This run uses the ASAP7 PDK with modified .lib files. The gates' delay, capacitance and power values were changed, so the results differ from those of the original ASAP7. The other PDK files (.lef, .gds, wire RC) are unchanged.

[config.mk]
export PLATFORM = asap7
export DESIGN_NAME = snake_dir_input_flat
export DESIGN_NICKNAME = d
export VERILOG_FILES = /design/src/rtl/snake_dir_input_if.sv /design/src/rtl/snake_dir_input.sv /design/src/flat_wrapper.sv
export SDC_FILE = /design/constraint.sdc
export NUM_CORES = 1
export LEC_CHECK = 0
export BC_NLDM_LIB_FILES = /design/modified/asap7sc7p5t_AO_RVT_FF_nldm_211120.lib /design/modified/asap7sc7p5t_INVBUF_RVT_FF_nldm_220122.lib /design/modified/asap7sc7p5t_OA_RVT_FF_nldm_211120.lib /design/modified/asap7sc7p5t_SIMPLE_RVT_FF_nldm_211120.lib /design/modified/asap7sc7p5t_SEQ_RVT_FF_nldm_220123.lib
export BUFFER_PORTS_ARGS = -buffer_cell BUFx2_ASAP7_75t_R
export CORE_UTILIZATION = 50
export CORNER = BC
export CTS_BUF_LIST = BUFx4_ASAP7_75t_R BUFx8_ASAP7_75t_R
export DETAILED_ROUTE_END_ITERATION = 8
export PLACE_DENSITY_LB_ADDON = 0.05
export SLEW_MARGIN = 20
export SYNTH_ARGS = -nofsm -noshare
export SYNTH_HDL_FRONTEND = slang
export SYNTH_SLANG_ARGS = --single-unit
[constraint.sdc]
# times in ps, capacitances in fF
create_clock -name Clk -period 180 [get_ports Clk]
set_input_delay 9 -clock Clk [delete_from_list [all_inputs] [get_ports Clk]]
set_output_delay 9 -clock Clk [all_outputs]
set_load 10 [all_outputs]
[src/rtl/snake_dir_input_if.sv]
// Button, strobe and heading signals between the snake core side and the
// direction conditioner.
interface snake_dir_input_if;
  logic       BtnL;
  logic       BtnR;
  logic       BtnU;
  logic       BtnD;
  logic       Tick;
  logic       Init;
  logic       Left;
  logic       Right;
  logic       Up;
  logic       Down;
  logic [1:0] Dir;
  logic       Changed;

  modport master (
    output BtnL, BtnR, BtnU, BtnD, Tick, Init,
    input  Left, Right, Up, Down, Dir, Changed
  );

  modport slave (
    input  BtnL, BtnR, BtnU, BtnD, Tick, Init,
    output Left, Right, Up, Down, Dir, Changed
  );
endinterface

[src/rtl/snake_dir_input.sv]
// Direction conditioner: synchronises and debounces four buttons, rejects
// reversals and holds one turn request until the core's next move step.
module snake_dir_input #(
  parameter int DB_COUNT = 500000,
  parameter int CNT_W    = 20
) (
  input  logic             Clk,
  input  logic             Reset,
  snake_dir_input_if.slave bus
);

  localparam logic [1:0] DIR_L = 2'b00;
  localparam logic [1:0] DIR_R = 2'b01;
  localparam logic [1:0] DIR_U = 2'b10;
  localparam logic [1:0] DIR_D = 2'b11;

  localparam logic [1:0] ST_STABLE0 = 2'd0;
  localparam logic [1:0] ST_WAIT1   = 2'd1;
  localparam logic [1:0] ST_STABLE1 = 2'd2;
  localparam logic [1:0] ST_WAIT0   = 2'd3;

  localparam logic [CNT_W-1:0] CNT_LAST = CNT_W'(DB_COUNT - 1);

  // Button vectors are indexed 0=L, 1=R, 2=U, 3=D throughout.
  logic [3:0]       raw;
  logic [3:0]       sync1;
  logic [3:0]       sync2;
  logic [1:0]       db_state [4];
  logic [CNT_W-1:0] db_cnt   [4];
  logic [3:0]       press;

  logic       sel_valid;
  logic [1:0] sel_dir;

  logic [1:0] heading;
  logic [3:0] onehot;
  logic       changed;
  logic       pend_valid;
  logic [1:0] pend_dir;

  logic [1:0] heading_nxt;
  logic [3:0] onehot_nxt;
  logic       changed_nxt;
  logic       pend_valid_nxt;
  logic [1:0] pend_dir_nxt;

  assign raw = {bus.BtnD, bus.BtnU, bus.BtnR, bus.BtnL};

  // NOTE: sequential state always uses non-blocking assignments so every flop
  // samples the pre-edge values of its sources, independent of block order.
  always_ff @(posedge Clk or posedge Reset) begin
    if (Reset) begin
      sync1 <= '0;
      sync2 <= '0;
    end else begin
      sync1 <= raw;
      sync2 <= sync1;
    end
  end

  // Counter restarts on entry to each WAIT state and stops at CNT_LAST, so it cannot wrap.
  always_ff @(posedge Clk or posedge Reset) begin
    if (Reset) begin
      for (int i = 0; i < 4; i++) begin
        db_state[i] <= ST_STABLE0;
        db_cnt[i]   <= '0;
      end
      press <= '0;
    end else begin
      press <= '0;
      for (int i = 0; i < 4; i++) begin
        case (db_state[i])
          ST_STABLE0: begin
            if (sync2[i]) begin
              db_state[i] <= ST_WAIT1;
              db_cnt[i]   <= '0;
            end
          end
          ST_WAIT1: begin
            if (!sync2[i]) begin
              db_state[i] <= ST_STABLE0;
            end else if (db_cnt[i] == CNT_LAST) begin
              db_state[i] <= ST_STABLE1;
              press[i]    <= 1'b1;
            end else begin
              db_cnt[i] <= db_cnt[i] + 1'b1;
            end
          end
          ST_STABLE1: begin
            if (!sync2[i]) begin
              db_state[i] <= ST_WAIT0;
              db_cnt[i]   <= '0;
            end
          end
          default: begin
            if (sync2[i]) begin
              db_state[i] <= ST_STABLE1;
            end else if (db_cnt[i] == CNT_LAST) begin
              db_state[i] <= ST_STABLE0;
            end else begin
              db_cnt[i] <= db_cnt[i] + 1'b1;
            end
          end
        endcase
      end
    end
  end

  // NOTE: every always_comb output gets a default first so no path can infer a latch.
  always_comb begin
    sel_valid = 1'b1;
    sel_dir   = DIR_L;
    if (press[0])      sel_dir = DIR_L;
    else if (press[1]) sel_dir = DIR_R;
    else if (press[2]) sel_dir = DIR_U;
    else if (press[3]) sel_dir = DIR_D;
    else               sel_valid = 1'b0;
  end

  // The press is judged against the heading that will hold after this edge;
  // with this encoding the opposite heading is the low bit inverted.
  always_comb begin
    heading_nxt    = heading;
    pend_valid_nxt = pend_valid;
    pend_dir_nxt   = pend_dir;
    changed_nxt    = 1'b0;
    if (bus.Init) begin
      heading_nxt    = DIR_R;
      pend_valid_nxt = 1'b0;
    end else begin
      if (bus.Tick && pend_valid) begin
        heading_nxt    = pend_dir;
        pend_valid_nxt = 1'b0;
        changed_nxt    = 1'b1;
      end
      if (sel_valid && (sel_dir != heading_nxt) &&
          (sel_dir != (heading_nxt ^ 2'b01))) begin
        pend_valid_nxt = 1'b1;
        pend_dir_nxt   = sel_dir;
      end
    end
    onehot_nxt = 4'b0001 << heading_nxt;
  end

  always_ff @(posedge Clk or posedge Reset) begin
    if (Reset) begin
      heading    <= DIR_R;
      onehot     <= 4'b0010;
      changed    <= 1'b0;
      pend_valid <= 1'b0;
      pend_dir   <= DIR_L;
    end else begin
      heading    <= heading_nxt;
      onehot     <= onehot_nxt;
      changed    <= changed_nxt;
      pend_valid <= pend_valid_nxt;
      pend_dir   <= pend_dir_nxt;
    end
  end

  assign bus.Left    = onehot[0];
  assign bus.Right   = onehot[1];
  assign bus.Up      = onehot[2];
  assign bus.Down    = onehot[3];
  assign bus.Dir     = heading;
  assign bus.Changed = changed;

endmodule

[src/flat_wrapper.sv]
// flat-port wrapper written by rule: the top's interface ports become plain ports
module snake_dir_input_flat 
#(
  parameter int DB_COUNT = 500000,
  parameter int CNT_W    = 20
)
  (Clk, Reset, bus_BtnL, bus_BtnR, bus_BtnU, bus_BtnD, bus_Tick, bus_Init, bus_Left, bus_Right, bus_Up, bus_Down, bus_Dir, bus_Changed);
  snake_dir_input_if bus_i ();
  input  logic Clk;
  input  logic Reset;
  input wire logic [$bits(bus_i.BtnL)-1:0] bus_BtnL;
  input wire logic [$bits(bus_i.BtnR)-1:0] bus_BtnR;
  input wire logic [$bits(bus_i.BtnU)-1:0] bus_BtnU;
  input wire logic [$bits(bus_i.BtnD)-1:0] bus_BtnD;
  input wire logic [$bits(bus_i.Tick)-1:0] bus_Tick;
  input wire logic [$bits(bus_i.Init)-1:0] bus_Init;
  output wire logic [$bits(bus_i.Left)-1:0] bus_Left;
  output wire logic [$bits(bus_i.Right)-1:0] bus_Right;
  output wire logic [$bits(bus_i.Up)-1:0] bus_Up;
  output wire logic [$bits(bus_i.Down)-1:0] bus_Down;
  output wire logic [$bits(bus_i.Dir)-1:0] bus_Dir;
  output wire logic [$bits(bus_i.Changed)-1:0] bus_Changed;
  assign bus_i.BtnL = bus_BtnL;
  assign bus_i.BtnR = bus_BtnR;
  assign bus_i.BtnU = bus_BtnU;
  assign bus_i.BtnD = bus_BtnD;
  assign bus_i.Tick = bus_Tick;
  assign bus_i.Init = bus_Init;
  assign bus_Left = bus_i.Left;
  assign bus_Right = bus_i.Right;
  assign bus_Up = bus_i.Up;
  assign bus_Down = bus_i.Down;
  assign bus_Dir = bus_i.Dir;
  assign bus_Changed = bus_i.Changed;
  snake_dir_input #(.DB_COUNT(DB_COUNT), .CNT_W(CNT_W)) u_core (.Clk(Clk), .Reset(Reset), .bus(bus_i));
endmodule
[asap7_excerpts/config.mk]
# From asap7/config.mk (excerpt)
# The design's config.mk overrides what is set with ?=.
export DONT_USE_CELLS          = *x1p*_ASAP7* *xp*_ASAP7*
export DONT_USE_CELLS          += SDF* ICG*
export IO_PLACER_H             ?= M4
export IO_PLACER_V             ?= M5
export MIN_ROUTING_LAYER       ?= M2
export MIN_CLK_ROUTING_LAYER   ?= M4
export MAX_ROUTING_LAYER       ?= M7
[asap7_excerpts/tech.lef]
# From asap7/lef/asap7_tech_1x_201209.lef (excerpt)
LAYER M2
  TYPE ROUTING ;
  DIRECTION HORIZONTAL ;
  WIDTH 0.018 ;
  PITCH 0.045 0.036 ;
END M2
LAYER M3
  TYPE ROUTING ;
  DIRECTION VERTICAL ;
  PITCH 0.036 ;
  WIDTH 0.018 ;
END M3
LAYER M4
  TYPE ROUTING ;
  DIRECTION HORIZONTAL ;
  PITCH 0.048 ;
  WIDTH 0.024 ;
END M4
LAYER M5
  TYPE ROUTING ;
  DIRECTION VERTICAL ;
  PITCH 0.048 ;
  WIDTH 0.024 ;
END M5
LAYER M6
  TYPE ROUTING ;
  DIRECTION HORIZONTAL ;
  PITCH 0.064 ;
  WIDTH 0.032 ;
END M6
LAYER M7
  TYPE ROUTING ;
  DIRECTION VERTICAL ;
  PITCH 0.064 ;
  WIDTH 0.032 ;
  TYPE ROUTING ;
  DIRECTION VERTICAL ;
END M7
# From asap7/lef/asap7sc7p5t_28_R_1x_220121a.lef (excerpt)
SITE asap7sc7p5t
  CLASS CORE ;
  SIZE 0.054 BY 0.270 ;
END asap7sc7p5t
[asap7_excerpts/setRC.tcl]
# From asap7/setRC.tcl (excerpt)
# Resistance in kohm and capacitance in fF, per um of wire. Final timing uses extracted values instead.
set_layer_rc -layer M2 -resistance 4.62311E-02 -capacitance 1.84542E-01
set_layer_rc -layer M3 -resistance 3.63251E-02 -capacitance 1.53955E-01
set_layer_rc -layer M4 -resistance 2.03083E-02 -capacitance 1.89434E-01
set_layer_rc -layer M5 -resistance 1.93005E-02 -capacitance 1.71593E-01
set_layer_rc -layer M6 -resistance 1.18619E-02 -capacitance 1.76146E-01
set_layer_rc -layer M7 -resistance 1.25311E-02 -capacitance 1.47030E-01
set_wire_rc -signal -resistance 3.23151E-02 -capacitance 1.73323E-01
set_wire_rc -clock -resistance 5.13971E-02 -capacitance 1.44549E-01
[asap7_excerpts/modified/cells.lib]
/* modified .lib (not the original values) */
/* An excerpt, not the whole library; the values are the modified ones that the flow read. It holds,
   for a selection of cell families, the type with the most instances after synthesis (run 1). Some
   cells of the worst setup path after layout (run 1) are included. Delay tables are given for some
   arcs of that path, cut to the rows and columns near its slews and loads. Where several tables fit
   an arc's edges, the slowest sets its delay; tables that set no delay on this path are left out.
   The other tables are samples, cut to their first index points. All files have the units and
   conditions of the first. Other cells, attributes and tables are omitted. */
/* /design/modified/asap7sc7p5t_AO_RVT_FF_nldm_211120.lib (modified) */
library (asap7sc7p5t_AO_RVT_FF_nldm_211120) {
  delay_model : table_lookup;
  capacitive_load_unit (1,ff);
  leakage_power_unit : "1pW";
  time_unit : "1ps";
  voltage_unit : "1V";
  nom_voltage : 0.77;
  lu_table_template (delay_template_7x7_x1) {
    variable_1 : input_net_transition;
    variable_2 : total_output_net_capacitance;
  }
  cell (AO21x1_ASAP7_75t_R) {
    area : 0.08748;
    leakage_power () {
      value : 77.0942;
    }
    pin (Y) {
      direction : output;
      function : "(A1 * A2) + (B)";
      timing () {
        related_pin : "A1";
        timing_sense : positive_unate;
        timing_type : combinational;
        cell_rise (delay_template_7x7_x1) {
          index_1 ("5, 10, 20");
          index_2 ("0.72, 1.44, 2.88");
          values ( \
            "11.6902, 13.8468, 17.7096", \
            "12.5226, 14.6827, 18.5404", \
            "13.9008, 16.1004, 19.9991" \
          );
        }
      }
    }
    pin (A1) {
      direction : input;
      capacitance : 0.458806;
    }
    pin (A2) {
      direction : input;
      capacitance : 0.469288;
    }
    pin (B) {
      direction : input;
      capacitance : 0.469503;
    }
  }
}
/* /design/modified/asap7sc7p5t_INVBUF_RVT_FF_nldm_220122.lib (modified) */
library (asap7sc7p5t_INVBUF_RVT_FF_nldm_211120) {
  lu_table_template (delay_template_7x7_x1) {
    variable_1 : input_net_transition;
    variable_2 : total_output_net_capacitance;
  }
  cell (BUFx2_ASAP7_75t_R) {
    area : 0.0729;
    leakage_power () {
      value : 73.062;
    }
    pin (Y) {
      direction : output;
      function : "A";
      timing () {
        related_pin : "A";
        timing_sense : positive_unate;
        timing_type : combinational;
        cell_rise (delay_template_7x7_x1) {
          index_1 ("5, 10");
          index_2 ("1.44, 2.88");
          values ( \
            "7.95646, 9.3904", \
            "8.9125, 10.3428" \
          );
        }
      }
    }
    pin (A) {
      direction : input;
      capacitance : 0.507797;
    }
  }
  cell (INVx1_ASAP7_75t_R) {
    area : 0.04374;
    leakage_power () {
      value : 32.6162;
    }
    pin (Y) {
      direction : output;
      function : "!A";
      timing () {
        related_pin : "A";
        timing_sense : negative_unate;
        timing_type : combinational;
        cell_rise (delay_template_7x7_x1) {
          index_1 ("5, 10");
          index_2 ("0.72, 1.44, 2.88");
          values ( \
            "3.29476, 4.54755, 7.0007", \
            "4.23236, 5.61434, 8.05645" \
          );
        }
      }
    }
    pin (A) {
      direction : input;
      capacitance : 0.608507;
    }
  }
}
/* /design/modified/asap7sc7p5t_OA_RVT_FF_nldm_211120.lib (modified) */
library (asap7sc7p5t_OA_RVT_FF_nldm_211120) {
  lu_table_template (delay_template_7x7_x1) {
    variable_1 : input_net_transition;
    variable_2 : total_output_net_capacitance;
  }
  cell (OAI21x1_ASAP7_75t_R) {
    area : 0.11664;
    leakage_power () {
      value : 57.692;
    }
    pin (Y) {
      direction : output;
      function : "(!A1 * !A2) + (!B)";
      timing () {
        related_pin : "A1";
        timing_sense : negative_unate;
        timing_type : combinational;
        cell_rise (delay_template_7x7_x1) {
          index_1 ("5, 10, 20");
          index_2 ("0.72, 1.44, 2.88");
          values ( \
            "5.79432, 7.25043, 10.0677", \
            "6.93844, 8.3717, 11.1976", \
            "8.84784, 10.6206, 13.6477" \
          );
        }
      }
    }
    pin (A1) {
      direction : input;
      capacitance : 0.966584;
    }
    pin (A2) {
      direction : input;
      capacitance : 0.841558;
    }
    pin (B) {
      direction : input;
      capacitance : 1.07553;
    }
  }
}
/* /design/modified/asap7sc7p5t_SIMPLE_RVT_FF_nldm_211120.lib (modified) */
library (asap7sc7p5t_SIMPLE_RVT_FF_nldm_250407) {
  lu_table_template (delay_template_7x7) {
    variable_1 : input_net_transition;
    variable_2 : total_output_net_capacitance;
  }
  power_lut_template (power_template_7x7) {
    variable_1 : input_transition_time;
    variable_2 : total_output_net_capacitance;
  }
  cell (AND2x2_ASAP7_75t_R) {
    area : 0.08748;
    pin (Y) {
      direction : output;
      function : "(A * B)";
      timing () {
        related_pin : "B";
        timing_sense : positive_unate;
        timing_type : combinational;
        cell_rise (delay_template_7x7) {
          index_1 ("5, 10");
          index_2 ("1.44, 2.88");
          values ( \
            "11.6421, 13.6512", \
            "12.8059, 14.8063" \
          );
        }
      }
    }
    pin (A) {
      direction : input;
      capacitance : 0.565527;
    }
    pin (B) {
      direction : input;
      capacitance : 0.577011;
    }
  }
  cell (AND3x1_ASAP7_75t_R) {
    area : 0.08748;
    cell_leakage_power : 45.7824;
    leakage_power () {
      value : 45.7824;
    }
    pin (Y) {
      direction : output;
      function : "(A * B * C)";
      internal_power () {
        related_pin : "C";
        rise_power (power_template_7x7) {
          index_1 ("5, 10");
          index_2 ("0.72, 1.44, 2.88");
          values ( \
            "0.293321, 0.301287, 0.310899", \
            "0.284672, 0.292552, 0.302194" \
          );
        }
      }
    }
    pin (A) {
      direction : input;
      capacitance : 0.653322;
    }
    pin (B) {
      direction : input;
      capacitance : 0.612447;
    }
    pin (C) {
      direction : input;
      capacitance : 0.645417;
    }
  }
  cell (NAND2x1_ASAP7_75t_R) {
    area : 0.08748;
    cell_leakage_power : 50.3857;
    leakage_power () {
      value : 50.3857;
    }
    pin (Y) {
      direction : output;
      function : "(!A) + (!B)";
      timing () {
        related_pin : "A";
        timing_sense : negative_unate;
        timing_type : combinational;
        cell_rise (delay_template_7x7) {
          index_1 ("5, 10, 20");
          index_2 ("0.72, 1.44");
          values ( \
            "8.53043, 10.7329", \
            "10.3334, 12.549", \
            "13.5237, 16.16" \
          );
        }
      }
    }
    pin (A) {
      direction : input;
      capacitance : 0.776866;
    }
    pin (B) {
      direction : input;
      capacitance : 0.777996;
    }
  }
  cell (NOR2x1_ASAP7_75t_R) {
    area : 0.08748;
    cell_leakage_power : 28.8999;
    leakage_power () {
      value : 28.8999;
    }
    pin (Y) {
      direction : output;
      function : "(!A * !B)";
      timing () {
        related_pin : "A";
        timing_sense : negative_unate;
        timing_type : combinational;
        cell_rise (delay_template_7x7) {
          index_1 ("5, 10, 20");
          index_2 ("0.72, 1.44, 2.88");
          values ( \
            "6.72714, 8.60009, 12.2633", \
            "7.93548, 9.86821, 13.5498", \
            "9.49221, 11.7966, 15.8874" \
          );
        }
      }
    }
    pin (A) {
      direction : input;
      capacitance : 0.980496;
    }
    pin (B) {
      direction : input;
      capacitance : 0.993771;
    }
  }
  cell (OR4x1_ASAP7_75t_R) {
    area : 0.10206;
    cell_leakage_power : 43.0228;
    leakage_power () {
      value : 43.0228;
    }
    pin (Y) {
      direction : output;
      function : "(A) + (B) + (C) + (D)";
      timing () {
        related_pin : "D";
        timing_sense : positive_unate;
        timing_type : combinational;
        cell_fall (delay_template_7x7) {
          index_1 ("10, 20");
          index_2 ("0.72, 1.44, 2.88, 5.76");
          values ( \
            "20.2297, 22.444, 26.0645, 32.1651", \
            "21.3895, 23.6098, 27.2302, 33.3197" \
          );
        }
      }
      internal_power () {
        related_pin : "D";
        rise_power (power_template_7x7) {
          index_1 ("5, 10");
          index_2 ("0.72, 1.44");
          values ( \
            "0.306042, 0.316007", \
            "0.303391, 0.313521" \
          );
        }
      }
    }
    pin (A) {
      direction : input;
      capacitance : 0.676638;
    }
    pin (B) {
      direction : input;
      capacitance : 0.632054;
    }
    pin (C) {
      direction : input;
      capacitance : 0.630704;
    }
    pin (D) {
      direction : input;
      capacitance : 0.649356;
    }
  }
  cell (TIEHIx1_ASAP7_75t_R) {
    area : 0.04374;
    cell_leakage_power : 0.977276;
    leakage_power () {
      value : 0.977276;
    }
    pin (H) {
      direction : output;
      function : "1";
    }
  }
  cell (XNOR2x2_ASAP7_75t_R) {
    area : 0.16038;
    pin (Y) {
      direction : output;
      function : "(A * B) + (!A * !B)";
      timing () {
        related_pin : "B";
        timing_sense : negative_unate;
        timing_type : combinational;
        when : "!A";
        cell_fall (delay_template_7x7) {
          index_1 ("20, 40, 80");
          index_2 ("1.44, 2.88, 5.76");
          values ( \
            "31.2676, 34.1953, 39.0091", \
            "34.254, 37.1549, 41.9273", \
            "38.4346, 41.3135, 46.1059" \
          );
        }
      }
    }
    pin (A) {
      direction : input;
      capacitance : 0.800858;
    }
    pin (B) {
      direction : input;
      capacitance : 0.750612;
    }
  }
  cell (XOR2x2_ASAP7_75t_R) {
    area : 0.16038;
    cell_leakage_power : 195.573;
    leakage_power () {
      value : 195.573;
    }
    pin (Y) {
      direction : output;
      function : "(A * !B) + (!A * B)";
      timing () {
        related_pin : "B";
        timing_sense : non_unate;
        timing_type : combinational;
        cell_rise (delay_template_7x7) {
          index_1 ("10, 20, 40, 80");
          index_2 ("1.44, 2.88");
          values ( \
            "28.6931, 31.6601", \
            "32.0381, 35.0025", \
            "37.0426, 39.9939", \
            "44.3379, 47.2931" \
          );
        }
      }
    }
    pin (A) {
      direction : input;
      capacitance : 0.736911;
    }
    pin (B) {
      direction : input;
      capacitance : 0.800488;
    }
  }
}
/* /design/modified/asap7sc7p5t_SEQ_RVT_FF_nldm_220123.lib (modified) */
library (asap7sc7p5t_SEQ_RVT_FF_nldm_220123) {
  lu_table_template (delay_template_7x7) {
    variable_1 : input_net_transition;
    variable_2 : total_output_net_capacitance;
  }
  power_lut_template (passive_power_template_7x1) {
    variable_1 : input_transition_time;
  }
  cell (DFFASRHQNx1_ASAP7_75t_R) {
    area : 0.37908;
    leakage_power () {
      value : 215.458;
    }
    pin (QN) {
      direction : output;
      function : "IQN";
      timing () {
        related_pin : "CLK";
        timing_sense : non_unate;
        timing_type : rising_edge;
        cell_rise (delay_template_7x7) {
          index_1 ("5, 10, 20, 40");
          index_2 ("2.88, 5.76");
          values ( \
            "28.2463, 34.1499", \
            "29.1784, 35.0807", \
            "30.8301, 36.7343", \
            "33.2263, 39.1301" \
          );
        }
      }
    }
    pin (CLK) {
      direction : input;
      capacitance : 0.432711;
      internal_power () {
        when : "(!D * !RESETN * !SETN * !QN)";
        rise_power (passive_power_template_7x1) {
          index_1 ("5, 10");
          values ( \
            "0.40809, 0.402185" \
          );
        }
      }
    }
    pin (D) {
      direction : input;
      capacitance : 0.536149;
    }
    pin (RESETN) {
      direction : input;
      capacitance : 0.690502;
    }
    pin (SETN) {
      direction : input;
      capacitance : 1.00144;
    }
    ff (IQN,IQNN) {
      clear : "!SETN";
      clocked_on : "CLK";
      next_state : "!D";
      preset : "!RESETN";
    }
  }
}
# results with the modified .lib
; ---- The excerpt's cells in the synthesized netlist (run 1)
[synth_cell_usage]
columns = cell_type, count, total_area_um2
row1 = DFFASRHQNx1, 110, 41.699
row2 = INVx1, 69, 3.018
row3 = AND3x1, 50, 4.374
row4 = NAND2x1, 47, 4.112
row5 = OR4x1, 45, 4.593
row6 = BUFx2, 32, 2.333
row7 = OAI21x1, 31, 3.616
row8 = NOR2x1, 17, 1.487
row9 = AND2x2, 15, 1.312
row10 = XOR2x2, 12, 1.925
row11 = AO21x1, 12, 1.050
row12 = XNOR2x2, 6, 0.962
row13 = TIEHIx1, 1, 0.044
row14 = other types (16), 132, 13.909
row15 = total, 579, 84.433

; ---- Slew, load and delay along the final worst setup path (run 1)
; Loads are pin plus wire capacitance. Wire resistance can move a delay away from a plain table lookup.
[layout_path_start]
path_kind = register to register
launch_clock_arrival_ps = 28.9
[layout_path_arcs]
columns = cell_type, arc, edges, wire_delay_in_ps, input_slew_ps, load_cap_fF, cell_delay_ps, out_arrival_ps
row1 = DFFASRHQNx1, CLK to QN, rise to rise, 0.0, 13.1, 4.04, 31.8, 60.8
row2 = XNOR2x2, B to Y, rise to fall, 0.5, 21.7, 1.83, 32.2, 93.5
row3 = OR4x1, D to Y, fall to fall, 0.3, 11.0, 1.38, 22.3, 116.1
row4 = OR4x1, D to Y, fall to fall, 0.1, 10.4, 4.05, 28.4, 144.6
row5 = XOR2x2, B to Y, fall to rise, 0.3, 21.3, 0.64, 30.7, 175.6
row6 = AND2x2, B to Y, rise to rise, 0.0, 7.8, 0.59, 11.1, 186.7
[layout_capture]
arrival_time_ps = 186.8
t_required_ps = 200.8
slack_ps = 14.0

# results with the modified .lib
==> impl_results.md, run 1 <==
* Die width at roughly 15 µm
* Post-synthesis sequential area ratio at roughly half
* Slew @ Worst Pin at between 60 and 70 ps
* Vias in the first global route at between 5,000 and 6,000
* Critical path's slowest cell: XNOR2x2
* CTS H-tree lvls at 3
* Adder-cell share of the synthesized area at 0%
* Max-Cap Viols at 0
* Gr usage total at 7.86%
* Delay-heaviest family, CP: XOR/XNOR gates
* DP Area at just over 90 µm²
* Synth Flop Type: DFFASRHQNx1
* CTS tree: built
* Clock skew at approximately 2.8 ps
* HPWL Detailed at 1.02 mm
* Fin area at approximately 96 µm²
* Fmax at approximately 6000 MHz
* Pwr dens at between 10,000 and 15,000 nW/µm²
* Final worst path period share at 92.2%
* WL/cell at ~1.7 µm
* CP most frequent cell: OR4x1
* WHS at around 2.1 ps
* Share of the synthesized area in the top cell type at around half
* Placeable Area at about 160 µm²
* Diode count at 0
* Placed Cells at roughly 790
* CTS sink count at 110
* Xor/xnor cell area share of the yosys netlist at 3.42%
* Initial Util at 51.3%
* Vias per inst at just under 7
* M4 routed WL at around 80 µm
* Routed WL at 1.38 mm
* DIE AREA at approximately 220 µm²
* Critical Path AT at approximately 190 ps
* Pwr Total at approximately 0.0013 W
* Die Ht at between 10 and 15 µm
* Overflow after GRT at 0
* Maximum vdd drop at 4.58 mV
* Row count at 47
* Flops & latches, synth at 110
* Leakage at between 30 and 40 nW
* Critical path class: flop to flop
* Area grow syn2layout at 13.4%
* Required time of the critical path at 201 ps
* Gate Count Post-Synth at ~580
* Post-synthesis simple-gate area fraction at between 30% and 40%
* Largest net degree at the start of global routing at 47
* Final Wtd Congestion at 0.560
* Clock Latency Late Sink at a little over 30 ps
* Clock transition at path regs at around 13 ps
* Crit-path cells: XNOR2x2 -> OR4x1 -> OR4x1 -> XOR2x2 -> AND2x2
* Port bufs at 14
* Min cycle time layout at around 170 ps
* Vias at around 5,600
* Iter 0 DRT Violations at 100
* Async set-reset flop share out of synthesis at 100%
* Final Max Slew Viols at 0
* Clk root buf: BUFx4
* Synth cell types at 29
* Global-route wire length before repair at between 2 and 2.5 mm
* Top-count cell post-synth: DFFASRHQNx1
* Final Hold Fails at 0
* # DRC at 0
* Dominant cell type by area after synthesis: DFFASRHQNx1
* Critical path endpoint category: flop
* Setup_tns at 0 ps
* Post-Syn Area at approximately 84 µm²
* Run status: completed
* Setup bufs post-CTS at 0
* NumNets Final at around 740
* M3 wire length at slightly above 700 µm
* Critical Path Max Stage Delay at 32 ps
* Post-synthesis compound-gate area fraction at 10.5%
* Hold crit path type: input port to flop
* M2 WL at ~570 µm
* Share of cells above drive strength 1 at 20.4%
* Synthesis Warnings at 1
* Synth top area cells: DFFASRHQNx1 49%, OR4x1 5.4%, AND3x1 5.2%
* # IOs at 15
* Final setup fails at 0
* Crit-path max FO at 5
* Fin cells at 825
* Max clock buf depth at 2
* Max_slew headroom at 79.7%
* Syn_area_per_cell at about 0.15 µm²
* Largest family of logic cells by synthesized area: simple AND/OR/NAND/NOR gates
* Crit start category: flop
* Num CTS Buffers at 9
* Post-route ant nets at 0
* Worst Path Buf+Inv at 0
* RSZ-0062 raised after global routing: false
* DRT Pass-1 Iters at 4
* Synth cell count leaders: 110 x DFFASRHQNx1, 69 x INVx1, 50 x AND3x1
logic make-up after synthesis:
kind of cell,count (synthesis)
and+or+nand+nor,271
other,1
xor gates and xnor gates,18
DFF,110
buffers and inverters,102
AOI/OAI and AO/OA,77
path summary, 6_finish.rpt:
check / start / to / slack [ps] / depth (start not counted)
worst max-delay path: u_core.sync2[1]$_DFF_PP0_ / u_core.db_cnt[50]$_DFFE_PP0P_ / 14 / 5
worst min-delay path: bus_Init / u_core.onehot[1]$_DFF_PP1_ / 2 / 3
worst max register to register: u_core.sync2[1]$_DFF_PP0_ / u_core.db_cnt[50]$_DFFE_PP0P_ / 14 / 5
worst min register to register: u_core.sync1[1]$_DFF_PP0_ / u_core.sync2[1]$_DFF_PP0_ / 17 / 1
min in group asynchronous: Reset / u_core.db_cnt[68]$_DFFE_PP0P_ / 2 / 4
max in group asynchronous: Reset / u_core.db_cnt[58]$_DFFE_PP0P_ / 136 / 5
layout make-up:
| cell class | instances | area (µm²) |
|---|---|---|
| fillers | 859 | 68.7 |
| tie cells | 110 | 4.81 |
| flip-flops and latches | 110 | 41.7 |
| well taps | 94 | 2.74 |
| clock buffers | 11 | 1.12 |
| multi-input cells | 366 | 37.2 |
| repair buffers | 61 | 4.87 |
| inverters | 69 | 3.03 |
| clock inverters | 4 | 0.277 |
timing repair:
item	in CTS	in global routing
resized for setup	0	0
hold buffers	22	0
hold endpoints to repair	36	0
cells in the final DEF (no fill, tap or decap), types with 12 or more instances in the layout:
master	n
TIEHIx1	110
BUFx3	24
OR2x2	19
OR3x1	42
AND2x2	15
AO21x1	12
NAND2x1	47
XOR2x2	12
OR4x1	45
OA211x2	12
NOR2x1	17
DFFASRHQNx1	110
INVx1	68
BUFx2	36
OAI21x1	31
AND4x1	14
AND3x1	50
OR5x1	12
tightest hold or removal path, stage by stage:
cell and delay, ps:
BUFx2 6, BUFx2 10, AO21x1 13
metrics by stage:
stage / utilization [%] / worst slack [ps]
detailed placement: 56.4 / 15.0
global placement: 56.4 / 18.1
global route: 58.2 / 10.2
CTS: 58.2 / 14.0
floorplan: - / 11.5
finish: 58.2 / 14.0
sequential cells by signal (all words and copies together), names as in the netlist:
signal and count:
u_core.db_cnt 80, u_core.db_state 8, u_core.onehot 4, u_core.press 4
u_core.sync1 4, u_core.sync2 4, u_core.bus.Dir 2, u_core.pend_dir 2
u_core.bus.Changed 1, u_core.pend_valid 1
power breakdown:
part	switching [W]	total (W)	internal (W)
Combinational	0.0000916	0.000153	0.0000613
Sequential	0.0000312	0.000750	0.000718
Clock	0.000261	0.000425	0.000164
layer usage:
metal  GRT usage [%]  part of all wire [%]  up-vias
M1                 -                     -     2186
M2              18.6                    41     3127
M3              16.1                    52      222
M4              2.27                   5.9       16
M5              1.40                   1.2        0
M6                 0                     0        0
M7                 0                     0        -
(Power assumes the default switching activity.)
==> run 2, diff against run 1 <==
clock period = 160 ps   (was 180 ps; I/O delays follow)
# results with the modified .lib
==> impl_results.md, run 2 (same netlist as run 1, synthesis figures left out) <==
* Max reg flops at 80 (unchanged)
* Final setup fails at 0 (unchanged)
* Critical Path Start: u_core.db_cnt[28]$_DFFE_PP0P_
* M2 WL at 552 µm (-3.3%)
* Vias in the first global route at 5,545 (+7.4%)
* Global-route wire length before repair at 2.46 mm (+3.5%)
* Max clock buf depth at 2 (unchanged)
* Final Hold Fails at 0 (unchanged)
* Crit-path max FO at 5 (unchanged)
* Combinational Power Share at 14.0% (+2.5 points)
* Part of the power in registers at 52.4% (-4.0 points)
* # IOs at 15 (unchanged)
* Grt M3 use at 17.8% (+1.7 points)
* Vias at 5,910 (+6.5%)
* Hold crit path type: input port to asynchronous set/reset pin
* Initial Util at 51.3% (unchanged)
* Critical Path Max Stage Delay at 29 ps (-3 ps)
* Area grow syn2layout at 18.9%
* Sw power at 0.000446 W (+16%)
* Switching share of power at 28.3% (-0.63 points)
* Post-route ant nets at 0 (unchanged)
* Grt M2 use at 17.6% (-0.99 points)
* Gr usage total at 8.08% (+0.22 points)
* WHS at 2.06 ps (-0.0363 ps)
* Place WS at 3.04 ps (-12.0 ps)
* # DRC at 0 (unchanged)
* Fin cells at 876 (+6.2%)
* M4 usage at 2.15% (-0.12 points)
* CTS sink count at 110 (unchanged)
* Largest regs: u_core.db_cnt: 80 flops, u_core.db_state: 8 flops
* Cell-internal power at 0.00113 W (+20%)
* Min cycle time layout at 157 ps (-8.98 ps)
* DP Area at 97.1 µm² (+4.7%)
* Routed WL at 1.44 mm (+3.8%)
* M4 routed WL at 81 µm (unchanged)
* Maximum vdd drop at 5.25 mV (+15%)
* DIE AREA at 225 µm² (unchanged)
* Clk root buf: BUFx4
* Critical path's slowest cell: XOR2x2
* Top Usage Layer GRT: M3
* Clock transition at path regs at 15 ps (about the same)
* Final Max Slew Viols at 0 (unchanged)
* Num CTS Buffers at 9 (unchanged)
* Placed Cells at 837 (+6.2%)
* Port bufs at 14 (unchanged)
* Vias per inst at 6.75 (+0.27%)
* Iter 0 DRT Violations at 155 (+55%)
* Critical path endpoint category: flop
* Delay-heaviest family, CP: simple AND/OR/NAND/NOR gates
* Max-Cap Viols at 0 (unchanged)
* M3 wire length at 781 µm (+9.5%)
* Clock Latency Late Sink at 30 ps (about the same)
* WL/cell at 1.64 µm (-2.3%)
* Largest net degree at the start of global routing at 45 (-4.3%)
* Largest register by flop count: u_core.db_cnt
* Fmax at 6370 MHz (+5.7%)
* Row count at 47 (unchanged)
* Crit start category: flop
* DRT Pass-1 Iters at 3 (-1)
* Crit-path cells: OR5x1 -> OR4x1 -> OR4x1 -> XOR2x2 -> AND2x2
* Most frequent cells in the layout: 110 x DFFASRHQNx1, 110 x TIEHIx1, 73 x BUFx3, 68 x INVx1, 50 x AND3x1
* Fin area at 100 µm² (+4.9%)
* Required time of the critical path at 182 ps (-19 ps)
* Clk pwr share at 33.6% (+1.6 points)
* Leakage at 43.9 nW (+16%)
* Core Util, Final at 61.1% (+2.8 points)
* CTS tree: built
* Die Ht at 15.0 µm (unchanged)
* Final WS setup at 2.97 ps (-11.0 ps)
* Clock skew at 2.75 ps (-0.0310 ps)
* Die width at 15.0 µm (unchanged)
* Fill count at 871 (+1.4%)
* Max_slew headroom at 71.1% (-8.6 points)
* Final worst path period share at 98.1% (+5.9 points)
* CTS H-tree lvls at 3 (unchanged)
* Overflow after GRT at 0 (unchanged)
* HPWL Detailed at 1.06 mm (+4.1%)
* Pwr dens at 15,700 nW/µm² (+13%)
* Share of cells above drive strength 1 at 25.6% (+5.2 points)
* CP most frequent cell: OR4x1
* Placeable Area at 164 µm² (unchanged)
* Slew @ Worst Pin at 92.6 ps (+27.5 ps)
* Worst R2R Setup Slack at 3 ps (-11 ps)
* R2r startpoint: u_core.db_cnt[28]$_DFFE_PP0P_
* Worst Path Buf+Inv at 0 (unchanged)
* Final Wtd Congestion at 0.557 (-0.57%)
* Diode count at 0 (unchanged)
* NumNets Final at 785 (+6.8%)
* Run status: completed
* Critical path class: flop to flop
* Critical Path AT at 179 ps (-8 ps)
* RSZ-0062 raised after global routing: true
## run 2: cell count changes in the layout (fill, tap and decap cells not counted)
cell | previous run | this run
BUFx3 | 24 | 73
BUFx4 | 11 | 12
BUFx6f | 1 | 2
BUFx8 | 0 | 1
INVx2 | 4 | 1
INVx3 | 0 | 2
INVx4 | 0 | 1
INVx5 | 1 | 0
## run 2: metrics by stage
step                power [W]  setup TNS [ps]
global placement      0.00105               0
floorplan            0.000995           -9.67
global route          0.00163          -0.564
CTS                   0.00159               0
detailed placement    0.00105               0
finish                0.00158               0
## run 2: area by class of cell
class,instances,area [µm²],area share [%]
clock buffers,13,1.40,1.39
flip-flops and latches,110,41.7,41.5
clock inverters,3,0.233,0.232
repair buffers,111,9.30,9.26
well taps,94,2.74,2.73
tie cells,110,4.81,4.79
inverters,69,3.03,3.02
multi-input cells,366,37.2,37.0
## run 2: power groups by stage
stage / Combinational (W) / Sequential (W) / Clock, W
6_report: 0.000221 / 0.000826 / 0.000531
5_1_grt: 0.000233 / 0.000828 / 0.000566
4_1_cts: 0.000219 / 0.000827 / 0.000541
3_5_place_dp: 0.000207 / 0.000846 / 0
3_3_place_gp: 0.000205 / 0.000845 / 0
2_1_floorplan: 0.000136 / 0.000859 / 0
## run 2: worst paths after layout
kind / end / depth (start not counted)
setup reg to reg: u_core.db_cnt[36]$_DFFE_PP0P_ / 5
hold reg to reg: u_core.sync2[2]$_DFF_PP0_ / 1
setup / recovery: u_core.db_cnt[36]$_DFFE_PP0P_ / 5
hold / removal: u_core.db_cnt[54]$_DFFE_PP0P_ / 3
min in group Clk: u_core.sync1[1]$_DFF_PP0_ / 5
max in group asynchronous: u_core.db_cnt[67]$_DFFE_PP0P_ / 4
## run 2: routing by layer
| layer | part of all wire [%] | vias up |
|---|---|---|
| M7 | 0 | - |
| M6 | 0 | 0 |
| M5 | 1.5 | 0 |
| M4 | 5.6 | 20 |
| M3 | 54 | 218 |
| M2 | 38 | 3385 |
| M1 | - | 2287 |
## run 2: worst reg2reg max path: stages (launching register included)
cell,delay [ps]
DFFASRHQNx1,27
OR5x1,28
OR4x1,28
OR4x1,26
XOR2x2,29
AND2x2,11
## run 2: timing repair
action	CTS	global route
resized for setup	0	0
setup endpoints to repair	0	2
hold buffers	22	0
setup buffers	0	1
hold endpoints to repair	24	0
==> run 3, diff against run 2 <==
CELL_PAD_IN_SITES_DETAIL_PLACEMENT = 0   (was not set)
CELL_PAD_IN_SITES_GLOBAL_PLACEMENT = 2   (was not set)
CORE_UTILIZATION = 45   (was 50)
# results with the modified .lib
==> impl_results.md, run 3 (same netlist as run 1, synthesis figures left out) <==
* Switching share of power at 30.1% (+1.8 points)
* CTS sink count at 110 (unchanged)
* Most frequent cells in the layout: 110 x DFFASRHQNx1, 110 x TIEHIx1, 75 x BUFx3, 68 x INVx1, 50 x AND3x1
* Final Wtd Congestion at 0.553 (-0.59%)
* Final worst path period share at 97.6% (-0.54 points)
* # IOs at 15 (unchanged)
* M4 usage at 1.23% (-0.91 points)
* Clock skew at 2.63 ps (-0.125 ps)
* Max_slew headroom at 70.6% (-0.42 points)
* Max reg flops at 80 (unchanged)
* CTS H-tree lvls at 3 (unchanged)
* Placeable Area at 184 µm² (+12%)
* Critical Path AT at 177 ps (-2 ps)
* Gr usage total at 7.74% (-0.34 points)
* Combinational Power Share at 14.1% (about the same)
* Critical Path Max Stage Delay at 28 ps (about the same)
* # DRC at 0 (unchanged)
* Placed Cells at 845 (+0.96%)
* Run status: completed
* Diode count at 0 (unchanged)
* DIE AREA at 246 µm² (+9.6%)
* Share of cells above drive strength 1 at 26.0% (+0.38 points)
* Clock Latency Late Sink at 31 ps (about the same)
* Final setup fails at 0 (unchanged)
* Grt M2 use at 17.0% (-0.56 points)
* Sw power at 0.000474 W (+6.2%)
* Fmax at 6400 MHz (+0.55%)
* Fill count at 988 (+13%)
* Critical path's slowest cell: XOR2x2
* Min cycle time layout at 156 ps (-0.858 ps)
* Area grow syn2layout at 19.6%
* Critical path endpoint category: flop
* Num CTS Buffers at 9 (unchanged)
* Cell-internal power at 0.00110 W (-2.7%)
* Crit start category: flop
* Largest register by flop count: u_core.db_cnt
* DRT Pass-1 Iters at 3 (unchanged)
* Top Usage Layer GRT: M2
* CTS tree: built
* Pwr dens at 15,600 nW/µm² (-0.71%)
* Vias at 5,903 (-0.12%)
* Row count at 50 (+6.4%)
* Hold crit path type: input port to asynchronous set/reset pin
* Die Ht at 15.7 µm (+4.7%)
* Delay-heaviest family, CP: simple AND/OR/NAND/NOR gates
* Initial Util at 45.8% (-5.6 points)
* Iter 0 DRT Violations at 104 (-33%)
* Slew @ Worst Pin at 94.0 ps (+1.36 ps)
* WHS at 2.79 ps (+0.727 ps)
* WL/cell at 1.69 µm (+2.9%)
* Maximum vdd drop at 4.57 mV (-13%)
* Clock transition at path regs at 14 ps (about the same)
* Vias in the first global route at 5,693 (+2.7%)
* Overflow after GRT at 0 (unchanged)
* Die width at 15.7 µm (+4.7%)
* Post-CTS sizing at 0 (unchanged)
* HPWL Detailed at 1.10 mm (+3.3%)
* Crit-path cells: OR5x1 -> OR4x1 -> OR4x1 -> XOR2x2 -> AND2x2
* Worst R2R Setup Slack at 4 ps (about the same)
* Largest net degree at the start of global routing at 40 (-11%)
* Required time of the critical path at 181 ps (about the same)
* Worst Path Buf+Inv at 0 (unchanged)
* Routed WL at 1.49 mm (+4.0%)
* Clk pwr share at 33.5% (about the same)
* Critical path class: flop to flop
* Part of the power in registers at 52.4% (about the same)
* Largest regs: u_core.db_cnt: 80 flops, u_core.db_state: 8 flops
* Vias per inst at 6.66 (-1.2%)
* Leakage at 44.3 nW (+0.96%)
* Final Hold Fails at 0 (unchanged)
* Max clock buf depth at 2 (unchanged)
* Global-route wire length before repair at 2.55 mm (+3.7%)
* Clk root buf: BUFx4
* Grt M3 use at 16.9% (-0.90 points)
* Crit-path max FO at 5 (unchanged)
* Core Util, Final at 54.8% (-6.3 points)
* Place WS at 4.26 ps (+1.22 ps)
* CP most frequent cell: OR4x1
* Port bufs at 14 (unchanged)
* Post-route ant nets at 0 (unchanged)
* Max-Cap Viols at 0 (unchanged)
* Final Max Slew Viols at 0 (unchanged)
* Fin cells at 886 (+1.1%)
* Final WS setup at 3.83 ps (+0.858 ps)
* NumNets Final at 789 (+0.51%)
==> run 3: cell types whose count changed in the layout (fill, tap and decap cells not counted), sizes merged <==
cell | previous run | this run
INV | 72 | 75
BUF | 124 | 125
==> run 3: what timing repair did <==
item | CTS | global route
setup buffers | 0 | 2
hold buffers | 22 | 1
endpoints found under the hold margin | 44 | 5
endpoints found under the setup margin | 0 | 2
==> run 3: through the flow <==
| step | TNS, ps | cell area (µm²) | power, W |
|---|---|---|---|
| after global routing | -0.0566 | 101 | 0.00162 |
| final | 0 | 101 | 0.00158 |
| after global placement | 0 | 97.5 | 0.00105 |
| after floorplan | -9.67 | 89.2 | 0.000995 |
| after CTS | 0 | 101 | 0.00158 |
| after detailed placement | 0 | 97.5 | 0.00105 |
==> run 3: power groups by stage <==
stage	clock network (W)	registers, W	logic [W]
6_report	0.000527	0.000825	0.000223
5_1_grt	0.000562	0.000827	0.000236
4_1_cts	0.000535	0.000826	0.000221
3_5_place_dp	0	0.000845	0.000210
3_3_place_gp	0	0.000845	0.000207
2_1_floorplan	0	0.000859	0.000136
==> run 3: worst register-to-register path, stage delays in order, from the launching register on <==
cell and delay (ps):
DFFASRHQNx1 26, OR5x1 28, OR4x1 28, OR4x1 26
XOR2x2 28, AND2x2 11
==> run 3: final cells by class <==
class	instances	area, µm²	area share [%]
clock buffer	10	1.09	1.08
clock inverter	6	0.539	0.534
inverter	69	3.03	3.00
multi-input combinational	366	37.2	36.8
sequential	110	41.7	41.3
tap	100	2.92	2.89
tie	110	4.81	4.76
timing repair buffer	115	9.70	9.60
==> run 3: routing by layer <==
layer	share of wire [%]	wire length (µm)
M3	54	807
M4	3.9	59
M2	40	595
M5	2.1	32
M7	0	0
M6	0	0
==> run 3: final timing paths <==
kind                                            endpoint                     startpoint  cells past startpoint
hold / removal              u_core.db_cnt[5]$_DFFE_PP0P_                          Reset                      4
setup / recovery           u_core.db_cnt[36]$_DFFE_PP0P_  u_core.db_cnt[23]$_DFFE_PP0P_                      5
hold reg to reg                u_core.sync2[1]$_DFF_PP0_      u_core.sync1[1]$_DFF_PP0_                      1
setup reg to reg           u_core.db_cnt[36]$_DFFE_PP0P_  u_core.db_cnt[23]$_DFFE_PP0P_                      5
max in group asynchronous  u_core.db_cnt[36]$_DFFE_PP0P_                          Reset                      5
min in group Clk               u_core.sync1[1]$_DFF_PP0_                       bus_BtnR                      5
